`src/rtl/instr_mem_loader_pkg.sv`:
```
// Shared definitions for the instruction memory loader.
//   state_e        : loader FSM states (idle, accept a word, write its bytes, done pulse)
//   BYTES_PER_WORD : bytes written per accepted instruction word
//   WORD_W         : instruction word width
//   MAX_WORDS      : largest load length; longer requests are clamped to this
package instr_mem_loader_pkg;

  localparam int unsigned BYTES_PER_WORD = 4;
  localparam int unsigned WORD_W         = 32;
  localparam int unsigned MAX_WORDS      = 64;
  localparam int unsigned COUNT_W        = 7;   // holds 0..MAX_WORDS
  localparam int unsigned IDX_W          = 2;   // byte index within a word

  typedef enum logic [1:0] {
    StIdle,
    StAccept,
    StWrite,
    StDone
  } state_e;

  // Requests beyond MAX_WORDS are treated as exactly MAX_WORDS.
  function automatic logic [COUNT_W-1:0] clamp_count(input logic [COUNT_W-1:0] wc);
    logic [COUNT_W-1:0] max_wc;
    max_wc = COUNT_W'(MAX_WORDS);
    return (wc > max_wc) ? max_wc : wc;
  endfunction

  // Big-endian byte select: index 0 is the most significant byte.
  function automatic logic [7:0] word_byte(input logic [WORD_W-1:0] w,
                                           input logic [IDX_W-1:0]  idx);
    logic [7:0] b;
    b = '0;
    unique case (idx)
      2'd0: b = w[31:24];
      2'd1: b = w[23:16];
      2'd2: b = w[15:8];
      2'd3: b = w[7:0];
    endcase
    return b;
  endfunction

endpackage

```
`src/rtl/instr_mem_loader.sv`:
```
// Instruction memory loader: accepts 32-bit instruction words over a valid/ready
// stream and writes each one into a byte-wide memory port as four big-endian
// bytes at consecutive (wrapping) addresses.
//
// Ports:
//   clock       rising-edge clock
//   reset_n     asynchronous active-low reset
//   start       one-cycle load request, honoured only when idle
//   base_addr   byte address of the first byte written (latched on start)
//   word_count  number of words to load, clamped to 64 (latched on start)
//   in_valid    in_data carries a valid word
//   in_data     instruction word
//   in_ready    loader will take in_data this cycle
//   mem_we      byte write enable
//   mem_addr    byte write address
//   mem_wdata   byte write data
//   busy        loader is not idle
//   done        one-cycle pulse at the end of a load
//
// Every output is a flop whose next value is decoded from the next-state
// signals, so there is no combinational input-to-output path.
module instr_mem_loader
  import instr_mem_loader_pkg::*;
#(
  parameter int unsigned ADDR_W = 8
) (
  input  logic               clock,
  input  logic               reset_n,
  input  logic               start,
  input  logic [ADDR_W-1:0]  base_addr,
  input  logic [COUNT_W-1:0] word_count,
  input  logic               in_valid,
  input  logic [WORD_W-1:0]  in_data,
  output logic               in_ready,
  output logic               mem_we,
  output logic [ADDR_W-1:0]  mem_addr,
  output logic [7:0]         mem_wdata,
  output logic               busy,
  output logic               done
);

  localparam logic [IDX_W-1:0] LastIdx = IDX_W'(BYTES_PER_WORD - 1);

  state_e              state_q, state_d;
  logic [ADDR_W-1:0]   addr_q, addr_d;
  logic [COUNT_W-1:0]  remain_q, remain_d;
  logic [WORD_W-1:0]   data_q, data_d;
  logic [IDX_W-1:0]    idx_q, idx_d;

  logic                in_ready_q, in_ready_d;
  logic                mem_we_q, mem_we_d;
  logic [ADDR_W-1:0]   mem_addr_q, mem_addr_d;
  logic [7:0]          mem_wdata_q, mem_wdata_d;
  logic                busy_q, busy_d;
  logic                done_q, done_d;

  always_comb begin
    state_d  = state_q;
    addr_d   = addr_q;
    remain_d = remain_q;
    data_d   = data_q;
    idx_d    = idx_q;

    unique case (state_q)
      StIdle: begin
        if (start) begin
          if (word_count == '0) begin
            state_d = StDone;
          end else begin
            addr_d   = base_addr;
            remain_d = clamp_count(word_count);
            state_d  = StAccept;
          end
        end
      end
      StAccept: begin
        if (in_valid && in_ready_q) begin
          data_d  = in_data;
          idx_d   = '0;
          state_d = StWrite;
        end
      end
      StWrite: begin
        // Address advances after every byte and wraps naturally at 2^ADDR_W.
        addr_d = addr_q + 1'b1;
        idx_d  = idx_q + 1'b1;
        if (idx_q == LastIdx) begin
          remain_d = remain_q - 1'b1;
          state_d  = (remain_q == COUNT_W'(1)) ? StDone : StAccept;
        end
      end
      StDone: begin
        state_d = StIdle;
      end
      default: begin
        state_d = StIdle;
      end
    endcase

    // Outputs for the coming cycle, decoded from the next state.
    in_ready_d  = (state_d == StAccept);
    busy_d      = (state_d != StIdle);
    done_d      = (state_d == StDone);
    mem_we_d    = (state_d == StWrite);
    mem_addr_d  = mem_we_d ? addr_d : '0;
    mem_wdata_d = mem_we_d ? word_byte(data_d, idx_d) : '0;
  end

  always_ff @(posedge clock or negedge reset_n) begin
    if (!reset_n) begin
      state_q     <= StIdle;
      addr_q      <= '0;
      remain_q    <= '0;
      data_q      <= '0;
      idx_q       <= '0;
      in_ready_q  <= 1'b0;
      mem_we_q    <= 1'b0;
      mem_addr_q  <= '0;
      mem_wdata_q <= '0;
      busy_q      <= 1'b0;
      done_q      <= 1'b0;
    end else begin
      state_q     <= state_d;
      addr_q      <= addr_d;
      remain_q    <= remain_d;
      data_q      <= data_d;
      idx_q       <= idx_d;
      in_ready_q  <= in_ready_d;
      mem_we_q    <= mem_we_d;
      mem_addr_q  <= mem_addr_d;
      mem_wdata_q <= mem_wdata_d;
      busy_q      <= busy_d;
      done_q      <= done_d;
    end
  end

  assign in_ready  = in_ready_q;
  assign mem_we    = mem_we_q;
  assign mem_addr  = mem_addr_q;
  assign mem_wdata = mem_wdata_q;
  assign busy      = busy_q;
  assign done      = done_q;

endmodule

```
`config.mk`:
```
export PLATFORM = ihp-sg13g2
export DESIGN_NAME = instr_mem_loader
export DESIGN_NICKNAME = d
export VERILOG_FILES = /design/src/rtl/instr_mem_loader_pkg.sv /design/src/rtl/instr_mem_loader.sv
export SDC_FILE = /design/constraint.sdc
export NUM_CORES = 1
export LEC_CHECK = 0
export ABC_AREA = 1
export BUFFER_PORTS_ARGS = -buffer_cell sg13g2_buf_2
export CAP_MARGIN = 20
export CORE_UTILIZATION = 40
export CTS_CLUSTER_SIZE = 5
export DETAILED_ROUTE_END_ITERATION = 10
export HOLD_SLACK_MARGIN = 0.15
export PLACE_DENSITY = 0.59
export SLEW_MARGIN = 20
export SYNTH_ARGS = -nofsm -noshare
export SYNTH_HDL_FRONTEND = slang
export SYNTH_SLANG_ARGS = --single-unit
```
`constraint.sdc`:
```
create_clock -name clock -period 3.3 [get_ports clock]
set_clock_uncertainty 0.15 [all_clocks]
set_input_delay 0.99 -clock clock [delete_from_list [all_inputs] [get_ports clock]]
set_output_delay 0.99 -clock clock [all_outputs]
set_load 0.1 [all_outputs]
```
**Word-level counts from Yosys, hierarchy flattened**

Cells that the tools add are included.

- Register bits after elaboration: 71
- Output and inout bits: 20

- Add/sub/neg operators: 3
- Magnitude comparators: 1
- Equality and inequality tests: 14
- Mux-type cells: 21
- Reduce and logical (&&, ||, !) cells: 7

Operators with widths:

| operator | count |
|---|---|
| two-way mux 32 bit | 2 |
| two-way mux 8 bit | 4 |
| case mux 8 bit (4 select lines) | 1 |
| two-way mux 7 bit | 4 |
| case mux 8 bit (2 select lines) | 1 |
| equality test 2 bit (second input constant) | 7 |
| case mux 7 bit (2 select lines) | 1 |
| two-way mux 2 bit | 6 |
| adder 8 x 1 -> 8 bit (second input constant) | 1 |
| case mux 2 bit (4 select lines) | 1 |
| equality test 7 x 1 -> 1 bit (second input constant) | 1 |
| > comparator 7 bit (second input constant) | 1 |
| zero test 7 bit | 1 |
| subtractor 7 x 1 -> 7 bit (second input constant) | 1 |
| equality test 2 x 1 -> 1 bit (second input constant) | 3 |
| != test 2 bit (second input constant) | 3 |
| zero test 2 bit | 2 |
| case mux 2 bit (2 select lines) | 1 |
| AND reduction 4 bit | 1 |
| nonzero test 2 bit | 2 |
| adder 2 x 1 -> 2 bit (second input constant) | 1 |
| logical AND 1 bit | 1 |

**Depth between registers and ports, before layout**

Gate-level depths: netlist of run 1.

- Depth after elaboration: 6
- Mapped depth: 12
- Gate-level depth less buffers: 12

**Worst setup path after synthesis of run 1**

No wires, ideal clock.

- Path kind: input -> register
- Start: in word_count[6]
- End: reg remain_q[0]
- Library setup time: 0.122 ns
- Data arrival time: 1.708 ns
- Required time: 3.028 ns
- Path slack: 1.320 ns
- Stages: 8
- Buffers on the path: 1
- Cells stage by stage: inv_1 -> nand2_1 -> nor2_1 -> nor2_1 -> a21oi_2 -> nor2b_2 -> buf_4 -> mux2_1

- Word-level cells in the longest chain between the ends: 5
- Elaborated cells on any way between the ends: 8
- Classes of those cells: order compare (1); eq/ne (1); mux (4); reduce/logical (2)

Ends and longest elaborated chain:

| item | RTL line | source |
|---|---|---|
| from (decl) | instr_mem_loader.sv:31 | `input logic [COUNT_W-1:0] word_count,` |
| > comparator 7 bit | instr_mem_loader_pkg.sv:25 | `return (wc > max_wc) ? max_wc : wc;` |
| two-way mux 7 bit | instr_mem_loader_pkg.sv:25 |  |
| two-way mux 7 bit | instr_mem_loader.sv:67 | `if (word_count == '0) begin` |
| two-way mux 7 bit | instr_mem_loader.sv:66 | `if (start) begin` |
| case mux 7 bit (2 select lines) | instr_mem_loader.sv:64 | `unique case (state_q)` |
| to (signal assigned) | instr_mem_loader.sv:125 | `remain_q <= remain_d;` |
| to (decl) | instr_mem_loader.sv:46 | `logic [COUNT_W-1:0] remain_q, remain_d;` |

Parallel ways exist; a longest one is shown, timed or not. The select of a mux whose other input is x is not followed.
A chain may end at the register's enable or synchronous reset.

**Worst setup path after layout of run 1**

- Start: in in_valid
- End: reg mem_wdata_q[1], in the netlist mem_wdata[1]

- Elaborated cells on any way between the ends: 14
- Classes of those cells: eq/ne (4); mux (8); reduce/logical (2)

RTL lines:

| item | RTL line | source |
|---|---|---|
| from (decl) | instr_mem_loader.sv:32 | `input logic in_valid,` |
| logical AND 1 bit | instr_mem_loader.sv:77 | `if (in_valid && in_ready_q) begin` |
| two-way mux 32 bit | instr_mem_loader.sv:77 |  |
| two-way mux 32 bit | instr_mem_loader.sv:64 |  |
| net data_d[17] | instr_mem_loader.sv:47 | `logic [WORD_W-1:0] data_q, data_d;` |
| case mux 8 bit (4 select lines) | instr_mem_loader_pkg.sv:33 | `unique case (idx)` |
| two-way mux 8 bit | instr_mem_loader.sv:106 | `mem_wdata_d = mem_we_d ? word_byte(data_d, idx_d) : '0;` |
| net mem_wdata_d[1] | instr_mem_loader.sv:53 | `logic [7:0] mem_wdata_q, mem_wdata_d;` |
| to (signal assigned) | instr_mem_loader.sv:131 | `mem_wdata_q <= mem_wdata_d;` |
| to (decl) | instr_mem_loader.sv:53 |  |

The timed path passes the listed nets, and every way through them passes these cells.

==> results of run 1 <==
[logic make-up (layout without fill, tap and decap cells)]
kind of cell / after synthesis / after routing / share of synthesized area
simple gates: 157 / 157 / 0.208
mux: 25 / 25 / 0.0759
flops: 71 / 71 / 0.582
buf+inv: 36 / 146 / 0.0407
compound gates: 45 / 45 / 0.0737
xor+xnor: 8 / 8 / 0.0194
[report_power, final]
group	total (W)	internal (W)	switching (W)
Clock	0.000613	0.000373	0.000239
Sequential	0.00180	0.00169	0.000110
Combinational	0.00109	0.000359	0.000733
Total	0.00350	0.00242	0.00108
[cells in the final DEF (no fill, tap or decap), types with 2 or more instances in the layout]
master and count:
nand2_1 78, dfrbpq_1 71, buf_2 71, nor2_1 38, inv_1 35, mux2_1 25
buf_1 21, nand3_1 17, o21ai_1 16, a21oi_1 16, buf_8 16, a22oi_1 10
xnor2_1 7, nor2b_1 6, nor2_2 4, nand4_1 3, nand2_2 2, nor2b_2 2
a21oi_2 2, nor3_1 2
[worst min-delay path, cell delays in order (launching register included)]
cell      delay (ps)
dfrbpq_1         170
nand2_1           40
o21ai_1           50
[worst min-delay path by stage]
stage	start	to	slack [ps]	cells past startpoint
after floorplan	data_q[14]	data_q[14]	120	2
after global placement	data_q[28]	data_q[28]	140	2
after detailed placement	data_q[28]	data_q[28]	140	2
after CTS	data_q[28]	data_q[28]	150	2
after global routing	data_q[19]	data_q[19]	180	1
final	data_q[28]	data_q[28]	160	2
[cell type report]
cell class              count  area [sq um]  area share
repair buffers             92           797       0.112
clock inverters             9          49.0     0.00686
flip-flops and latches     71          3480       0.487
inverters                  28           171      0.0239
clock buffers              17           392      0.0549
multi-input cells         235          2260       0.316
[state kept, by name, indices dropped and copies added, names as in the netlist]
register / flops
mem_addr: 8
idx_q: 2
done: 1
mem_we: 1
remain_q: 7
mem_wdata: 8
in_ready: 1
data_q: 32
state_q: 2
addr_q: 8
busy: 1
[stage by stage]
stage / worst slack (ps) / utilization / total power (W)
CTS: 1160 / 0.500 / 0.00353
global placement: 876 / 0.469 / 0.00290
detailed placement: 822 / 0.469 / 0.00291
floorplan: 1320 / - / 0.00264
finish: 1170 / 0.500 / 0.00350
global route: 1040 / 0.500 / 0.00370
[routing by layer]
metal | track usage | up-vias | share of wire
Metal5 | 0 | - | 0
Metal4 | 0 | 0 | 0.012
Metal3 | 0.108 | 26 | 0.46
Metal2 | 0.158 | 1163 | 0.53
Metal1 | - | 1389 | -
==> summary.txt, run 1 <==
Min path
  – Hold/Removal Path Class: flip-flop to flip-flop

Setup path
  – Arr. time, crit path: 2190 ps
  – R2r startpoint: state_q[0]
  – R2R cell count: 9
  – Top delay family on crit path: buffers and inverters
  – Most used cell, CP: buf_1
  – Reg2reg end: mem_wdata[1]
  – Critical Path Source: in_valid
  – Critical path class: primary input to flip-flop
  – CP Capture Type: flip-flop
  – Worst path required time: 3360 ps
  – Highest fanout seen on the critical path: 8
  – WP buf/inv: 4
  – CP Cell Sequence: buf_2 > nand4_1 > buf_1 > buf_1 > buf_1 > o21ai_1 > nand3_1 > nand2_1 > nor2_1 > nor2_1
  – Worst setup path endpoint: mem_wdata[1]
  – CP Depth: 10
  – Slowest-stage cell, CP: buf_1
  – R2R setup slack: 1590 ps
  – Peak per-stage delay on the critical path: 220 ps
  – Startpoint Class: primary input

Floorplan
  – Num rows: 31
  – Starting Density: 0.418
  – TAP cells: 0
  – Die W: 157 microns
  – Die H: 157 microns
  – Die footprint: 0.0247 sq mm
  – Core ar.: 0.0143 sq mm
  – IO Pins: 71

Clock tree
  – CTS sink count: 71
  – Hold-fix buffers, CTS: 0
  – CTS root buf: buf_4
  – Setup bufs post-CTS: 0
  – CTS clk-pin slew, worst paths: 30 ps
  – H-tree level count: 4
  – Clock Tree Buf Depth: 2
  – Latest clock arrival within the worst-skew pair: 330 ps
  – Post-CTS sizing: 0
  – Clock buffer count from CTS: 17
  – CTS tree: done

Timing
  – Final number of max-transition violations: 0
  – RSZ-0062 raised after global routing: false
  – Final setup viols: 0
  – Setup TNS: 0 ps
  – Achievable frequency: 0.469 GHz
  – Hold Fails Final Rpt: 0
  – Worst-Margin Slew: 268 ps
  – Min cycle time layout: 2130 ps
  – Max-fanout violation count: 1
  – Hold Worst Slack: 155 ps
  – Relative slew slack: 0.893
  – Tcrit/Tclk final: 0.646

Layout
  – Layout Area Growth over Synthesis: 19.5%
  – Share of cells above drive strength 1: 0.223
  – Final Instance Area: 0.00714 sq mm
  – Post-Layout Cell Count: 452
  – Final nets: 496
  – # fillers: 841
  – ANT cells: 0

Drt
  – WL/cell: 24.9 microns
  – Initial drt markers: 106
  – Antenna Violating Nets Remaining: 0
  – Drt total wl: 11300 microns
  – Routed length on Metal4: 131 microns
  – WL Metal2: 5930 microns
  – Drt drc: 0
  – Vias per cell: 5.70
  – Vias: 2578
  – 1st-pass router iterations: 4
  – WL Metal3: 5200 microns

Pwr
  – Pwr per Cell Area: 491 mW/mm^2
  – Max VDD drop: 5.24 mV
  – Pleak: 485 nW

Synthesis
  – Number of synthesized register bits: 71
  – Cell variety after synth: 29
  – Synth area leader: dfrbpq_1
  – Net Count, Synth: 393
  – Synth top area cells: dfrbpq_1 (58%), nand2_1 (9.5%), mux2_1 (7.6%)
  – Most frequent cell after synthesis: nand2_1
  – Yosys warns: 1
  – Cell area after synthesis: 0.00598 sq mm
  – Top FF cell, synth: dfrbpq_1
  – Yosys top cell area share: 0.582
  – Post-Synthesis Cells: 342
  – Mean area per synthesized cell: 17.5 sq um
  – Post-synth top cells: nand2_1 (78), dfrbpq_1 (71), nor2_1 (38)
  – Seq/Total Area, Yosys: 0.582

GRT
  – Pin count of the biggest net entering global routing: 17
  – First-pass GRT wire length: 17800 microns
  – Total track usage: 0.0650
  – Vias in the first global route: 2830
  – Initial antenna violation count: 0
  – GRT overflow: 0

Placed design
  – Final GP Congestion: 0.484
  – Number of port buffers: 70
  – DP Cell Count: 426
  – Hpwl dp: 8690 microns
  – DP Area: 0.00670 sq mm

Run
  – Max-cap violations: 0

Run status
  – Status: complete, but fails checks
  – Failing checks: fanout limit
Power figures use the tool's default switching activity.
==> run 2, diff against run 1 <==
Clock period 3.3 ns to 2.05 ns, I/O delays scaled along.
==> run 2 against run 1 <==
The flow still finishes with violations (fanout limit); routed wire length is 1.1% lower; sequential share of layout area down 0.60 points; global-route usage about the same; critical path depth unchanged; core utilization increased by 0.62 points; combinational power is 63% higher; power up 61%; flip-flop and latch count unchanged; design area increased by 1.2%; hold slack worse by 0.77 ps; via count increased by 0.50%; sequential power increased by 61%; critical endpoint is now remain_q[6]; largest power group unchanged.
==> summary.txt, run 2 (synthesis gave the netlist of run 1 again) <==
Run status
  – Status: complete, but fails checks
  – Failing checks: fanout limit

GRT
  – Total track usage: 0.0653
  – GRT overflow: 0
  – First-pass GRT wire length: 17800 microns
  – Pin count of the biggest net entering global routing: 17
  – Vias in the first global route: 2846
  – Initial antenna violation count: 0

Drt
  – WL/cell: 24.3 microns
  – Drt drc: 0
  – Initial drt markers: 80
  – Vias per cell: 5.64
  – 1st-pass router iterations: 4
  – Drt total wl: 11100 microns
  – Antenna Violating Nets Remaining: 0
  – Vias: 2591

Run
  – Max-cap violations: 0

Timing
  – Setup TNS: 0 ps
  – Tcrit/Tclk final: 0.778
  – Worst-Margin Slew: 270 ps
  – Relative slew slack: 0.892
  – Final number of max-transition violations: 0
  – Max-fanout violation count: 1
  – RSZ-0062 raised after global routing: false
  – Hold Fails Final Rpt: 0
  – Final setup viols: 0
  – Achievable frequency: 0.627 GHz
  – Min cycle time layout: 1600 ps

Setup path
  – Worst path required time: 2100 ps
  – Startpoint Class: primary input
  – Arr. time, crit path: 1640 ps
  – Highest fanout seen on the critical path: 8
  – Critical path class: primary input to flip-flop
  – CP Capture Type: flip-flop

Layout
  – Layout Area Growth over Synthesis: 21.0%
  – Largest register by flop count: data_q
  – # fillers: 838
  – ANT cells: 0
  – Share of cells above drive strength 1: 0.235
  – Most common cell after layout, fill and taps aside: nand2_1
  – Core Util, Final: 0.506
  – Final nets: 503
  – Max reg flops: 32
  – Commonest non-fill, non-tap cells in the layout: nand2_1 (78), buf_2 (75), dfrbpq_1 (71), nor2_1 (38), inv_1 (35)

Clock tree
  – Clock buffer count from CTS: 17
  – Hold-fix buffers, CTS: 0
  – CTS tree: done
  – CTS sink count: 71
  – H-tree level count: 4
  – Post-CTS sizing: 0
  – Latest clock arrival within the worst-skew pair: 330 ps
  – Setup bufs post-CTS: 0
  – Clock Tree Buf Depth: 2
  – CTS clk-pin slew, worst paths: 30 ps
  – CTS root buf: buf_4

Pwr
  – Clock power share: 0.173
  – Comb pwr share: 0.314
  – Max VDD drop: 6.53 mV
  – Power Internal: 0.00392 W
  – Pleak: 480 nW
  – Sw power: 0.00173 W
  – Sequential power share: 0.512
  – Pwr per Cell Area: 782 mW/mm^2
  – Sw Ratio: 0.307

Min path
  – Hold/Removal Path Class: flip-flop to flip-flop

Floorplan
  – Num rows: 31
  – TAP cells: 0
  – Die footprint: 0.0247 sq mm
  – IO Pins: 71
  – Core ar.: 0.0143 sq mm
  – Die W: 157 microns
  – Die H: 157 microns
  – Starting Density: 0.418

Placed design
  – Number of port buffers: 70
  – Hpwl dp: 8700 microns
  – Final GP Congestion: 0.476
## run 2: cell types whose count changed in the layout (fill, tap and decap cells not counted)
cell   previous run  this run
buf_8            16        17
buf_2            71        75
buf_4             1         3
## run 2: final timing paths
check,startpoint,endpoint,slack [ps],depth (start not counted)
min reg2reg,data_q[21],data_q[21],150,2
max,word_count[6],remain_q[6],450,10
min in group asynchronous,reset_n,data_q[9],380,1
min,data_q[21],data_q[21],150,2
max in group asynchronous,reset_n,data_q[14],820,4
max reg2reg,state_q[0],done,510,8
## run 2: critical path, cell delays in order
cell and delay, ps:
buf_2 60, inv_1 40, nand2_1 40, nor2_1 60, nor2_1 190, a21oi_2 150
nor2b_2 120, buf_1 190, nand2b_1 90, o21ai_1 100
## run 2: cell type report
class                      instances  area, sq um  share of cell area
clock inverter                     9         49.0             0.00678
sequential                        71         3480               0.481
inverter                          28          171              0.0236
timing repair buffer              99          885               0.122
multi-input combinational        235         2260               0.312
clock buffer                      17          392              0.0542
## run 2: power groups by stage
stage	clock, W	combinational [W]	sequential (W)
6_report	0.000981	0.00178	0.00290
3_5_place_dp	0	0.00178	0.00292
4_1_cts	0.000999	0.00180	0.00290
3_3_place_gp	0	0.00178	0.00291
2_1_floorplan	0	0.000918	0.00333
5_1_grt	0.00107	0.00197	0.00295
## run 2: metrics by stage
step           hold slack, ps  setup slack [ps]  std cells  instance area [sq um]  power (W)
4_1_cts                   151               449        459                   7230    0.00570
5_1_grt                   175               316        459                   7230    0.00598
3_5_place_dp              141               103        433                   6790    0.00470
2_1_floorplan             125               445        342                   5980    0.00425
6_report                  154               454        459                   7230    0.00566
3_3_place_gp              142               157        432                   6780    0.00469
## run 2: routing by layer
layer / up-vias / share of wire / wire [microns] / global-route usage
Metal2: 1152 / 0.54 / 5970 / 0.158
Metal1: 1408 / - / - / -
Metal5: - / 0 / 0 / 0
Metal3: 31 / 0.45 / 5060 / 0.109
Metal4: 0 / 0.0097 / 108 / 0
==> run 3, diff against run 2 <==
Settings changed: PLACE_DENSITY 0.59 to 0.62.
Clock period 2.05 ns to 1.3 ns, I/O delays scaled along.
==> run 3 against run 2 <==
The flow finishes with violations (fanout limit, setup timing); final cell count is 19% higher; largest power group unchanged; flip-flop and latch count stayed put; critical path depth is 3 higher; core utilization is 9.6 points higher; setup slack worse by 490 ps; hold slack worse by 2.5 ps; critical endpoint is now mem_wdata[4]; critical path type is now flip-flop to flip-flop; routed wire length is 13% higher; design area is 19% higher.
==> summary.txt, run 3 (synthesis gave the netlist of run 1 again) <==
Run status
  – Status: complete, but fails checks
  – Failing checks: fanout limit, setup timing

Setup path
  – R2R cell count: 13
  – Reg2reg end: mem_wdata[4]
  – R2R setup slack: -30 ps
  – R2r startpoint: state_q[0]
  – Startpoint Class: flip-flop
  – Worst path required time: 1360 ps
  – Arr. time, crit path: 1390 ps
  – Highest fanout seen on the critical path: 5
  – Critical path class: flip-flop to flip-flop
  – Worst setup path endpoint: mem_wdata[4]
  – CP Capture Type: flip-flop
  – Critical Path Source: state_q[0]

Timing
  – Final setup viols: 8
  – RSZ-0062 raised after global routing: true
  – Worst setup margin: -32.4 ps
  – Achievable frequency: 0.751 GHz
  – Hold Worst Slack: 152 ps
  – Worst-Margin Slew: 216 ps
  – Hold Fails Final Rpt: 0
  – Max-fanout violation count: 1
  – Min cycle time layout: 1330 ps
  – Tcrit/Tclk final: 1.02
  – Relative slew slack: 0.914
  – Final number of max-transition violations: 0

Floorplan
  – Die footprint: 0.0247 sq mm
  – IO Pins: 71
  – Core ar.: 0.0143 sq mm
  – Starting Density: 0.418
  – TAP cells: 0
  – Die W: 157 microns
  – Die H: 157 microns
  – Num rows: 31

Clock tree
  – CTS root buf: buf_4
  – H-tree level count: 4
  – Latest clock arrival within the worst-skew pair: 330 ps
  – Clock Tree Buf Depth: 2
  – Clock buffer count from CTS: 17
  – CTS clk-pin slew, worst paths: 30 ps
  – CTS sink count: 71
  – CTS tree: done

GRT
  – Vias in the first global route: 3235
  – GRT overflow: 0
  – Total track usage: 0.0718
  – Pin count of the biggest net entering global routing: 17
  – Initial antenna violation count: 0
  – First-pass GRT wire length: 19900 microns

Drt
  – Initial drt markers: 158
  – WL/cell: 22.9 microns
  – Drt drc: 0
  – 1st-pass router iterations: 4
  – Drt total wl: 12500 microns
  – Vias: 2926
  – Vias per cell: 5.35
  – Antenna Violating Nets Remaining: 0

Pwr
  – Pleak: 424 nW
  – Max VDD drop: 15.7 mV
  – Pwr per Cell Area: 1140 mW/mm^2
  – Power, Total: 0.00981 W

Layout
  – Layout Area Growth over Synthesis: 44.0%
  – Post-Layout Cell Count: 547
  – Final nets: 591
  – Largest register by flop count: data_q
  – Commonest non-fill, non-tap cells in the layout: buf_2 (67), dfrbpq_1 (66), nand2_1 (62), buf_1 (60), buf_8 (32)
  – Max reg flops: 32
  – ANT cells: 0
  – Share of cells above drive strength 1: 0.303
  – # fillers: 745
  – Core Util, Final: 0.602
  – Most common cell after layout, fill and taps aside: buf_2

Placed design
  – Final GP Congestion: 0.482
  – Hpwl dp: 9260 microns
  – Place WS: -258 ps
  – DP Cell Count: 480
  – Number of port buffers: 70

Run
  – Max-cap violations: 0

Min path
  – Hold Crit Start: data_q[26]
  – Hold/Removal Path Class: flip-flop to flip-flop
==> run 3: changes by cell type in the layout (fill, tap and decap cells not counted), moves of 4 or more <==
cell / before / now
nor2_1: 38 / 29
dfrbpq_1: 71 / 66
buf_1: 21 / 60
buf_8: 17 / 32
inv_1: 35 / 31
dfrbpq_2: 0 / 5
nor2_2: 4 / 13
buf_4: 3 / 17
buf_2: 75 / 67
nand2_1: 78 / 62
nand2_2: 2 / 18
dlygate4sd3_1: 0 / 27
inv_2: 0 / 4
==> run 3: worst max-delay path, stage by stage, from the launching register on <==
cell and delay (ps):
dfrbpq_2 190, buf_8 80, inv_8 20, nand2_2 50, nor2b_2 90, nand2_2 70, nand2_2 50, nor2_2 60
buf_2 90, nor2_2 150, nand2_1 80, nand2_1 50, nor2_1 30, nor2_1 50
==> run 3: timing repair <==
action,CTS,global route
endpoints found under the hold margin,29,0
resized for setup,21,34
setup endpoints to repair,22,42
pin swaps,11,10
setup buffers,11,4
hold buffers,27,0
==> run 3: layout make-up <==
cell class / instances / area, sq um / share of cell area
clock inverter: 9 / 49.0 / 0.00569
timing repair buffer: 187 / 2140 / 0.249
clock buffer: 17 / 392 / 0.0456
inverter: 28 / 178 / 0.0207
sequential: 71 / 3490 / 0.405
multi-input combinational: 235 / 2360 / 0.274
==> run 3: metal layers <==
layer	global-route usage	up-vias	wire [microns]
Metal2	0.178	1319	6960
Metal1	-	1584	-
Metal4	0	0	120
Metal3	0.116	23	5460
Metal5	0	-	0
==> run 3: worst min path at each step <==
| stage | cells past startpoint | to | slack [ps] |
|---|---|---|---|
| 2_1_floorplan | 2 | data_q[14] | 120 |
| 3_3_place_gp | 2 | data_q[26] | 140 |
| 3_5_place_dp | 2 | data_q[26] | 140 |
| 4_1_cts | 2 | data_q[26] | 150 |
| 5_1_grt | 3 | data_q[18] | 160 |
| 6_report | 2 | data_q[26] | 150 |
==> run 3: power breakdown <==
part	total, W	internal, W	switching, W
registers	0.00458	0.00430	0.000273
logic	0.00368	0.00152	0.00215
clock network	0.00156	0.000947	0.000612
total	0.00981	0.00677	0.00304
==> run 3: per-stage QoR <==
| step | setup TNS (ps) | cell area [sq um] |
|---|---|---|
| 2_1_floorplan | -252 | 5990 |
| 3_3_place_gp | -5200 | 7370 |
| 3_5_place_dp | -5740 | 7370 |
| 4_1_cts | -11.6 | 8420 |
| 5_1_grt | -1290 | 8600 |
| 6_report | -183 | 8600 |
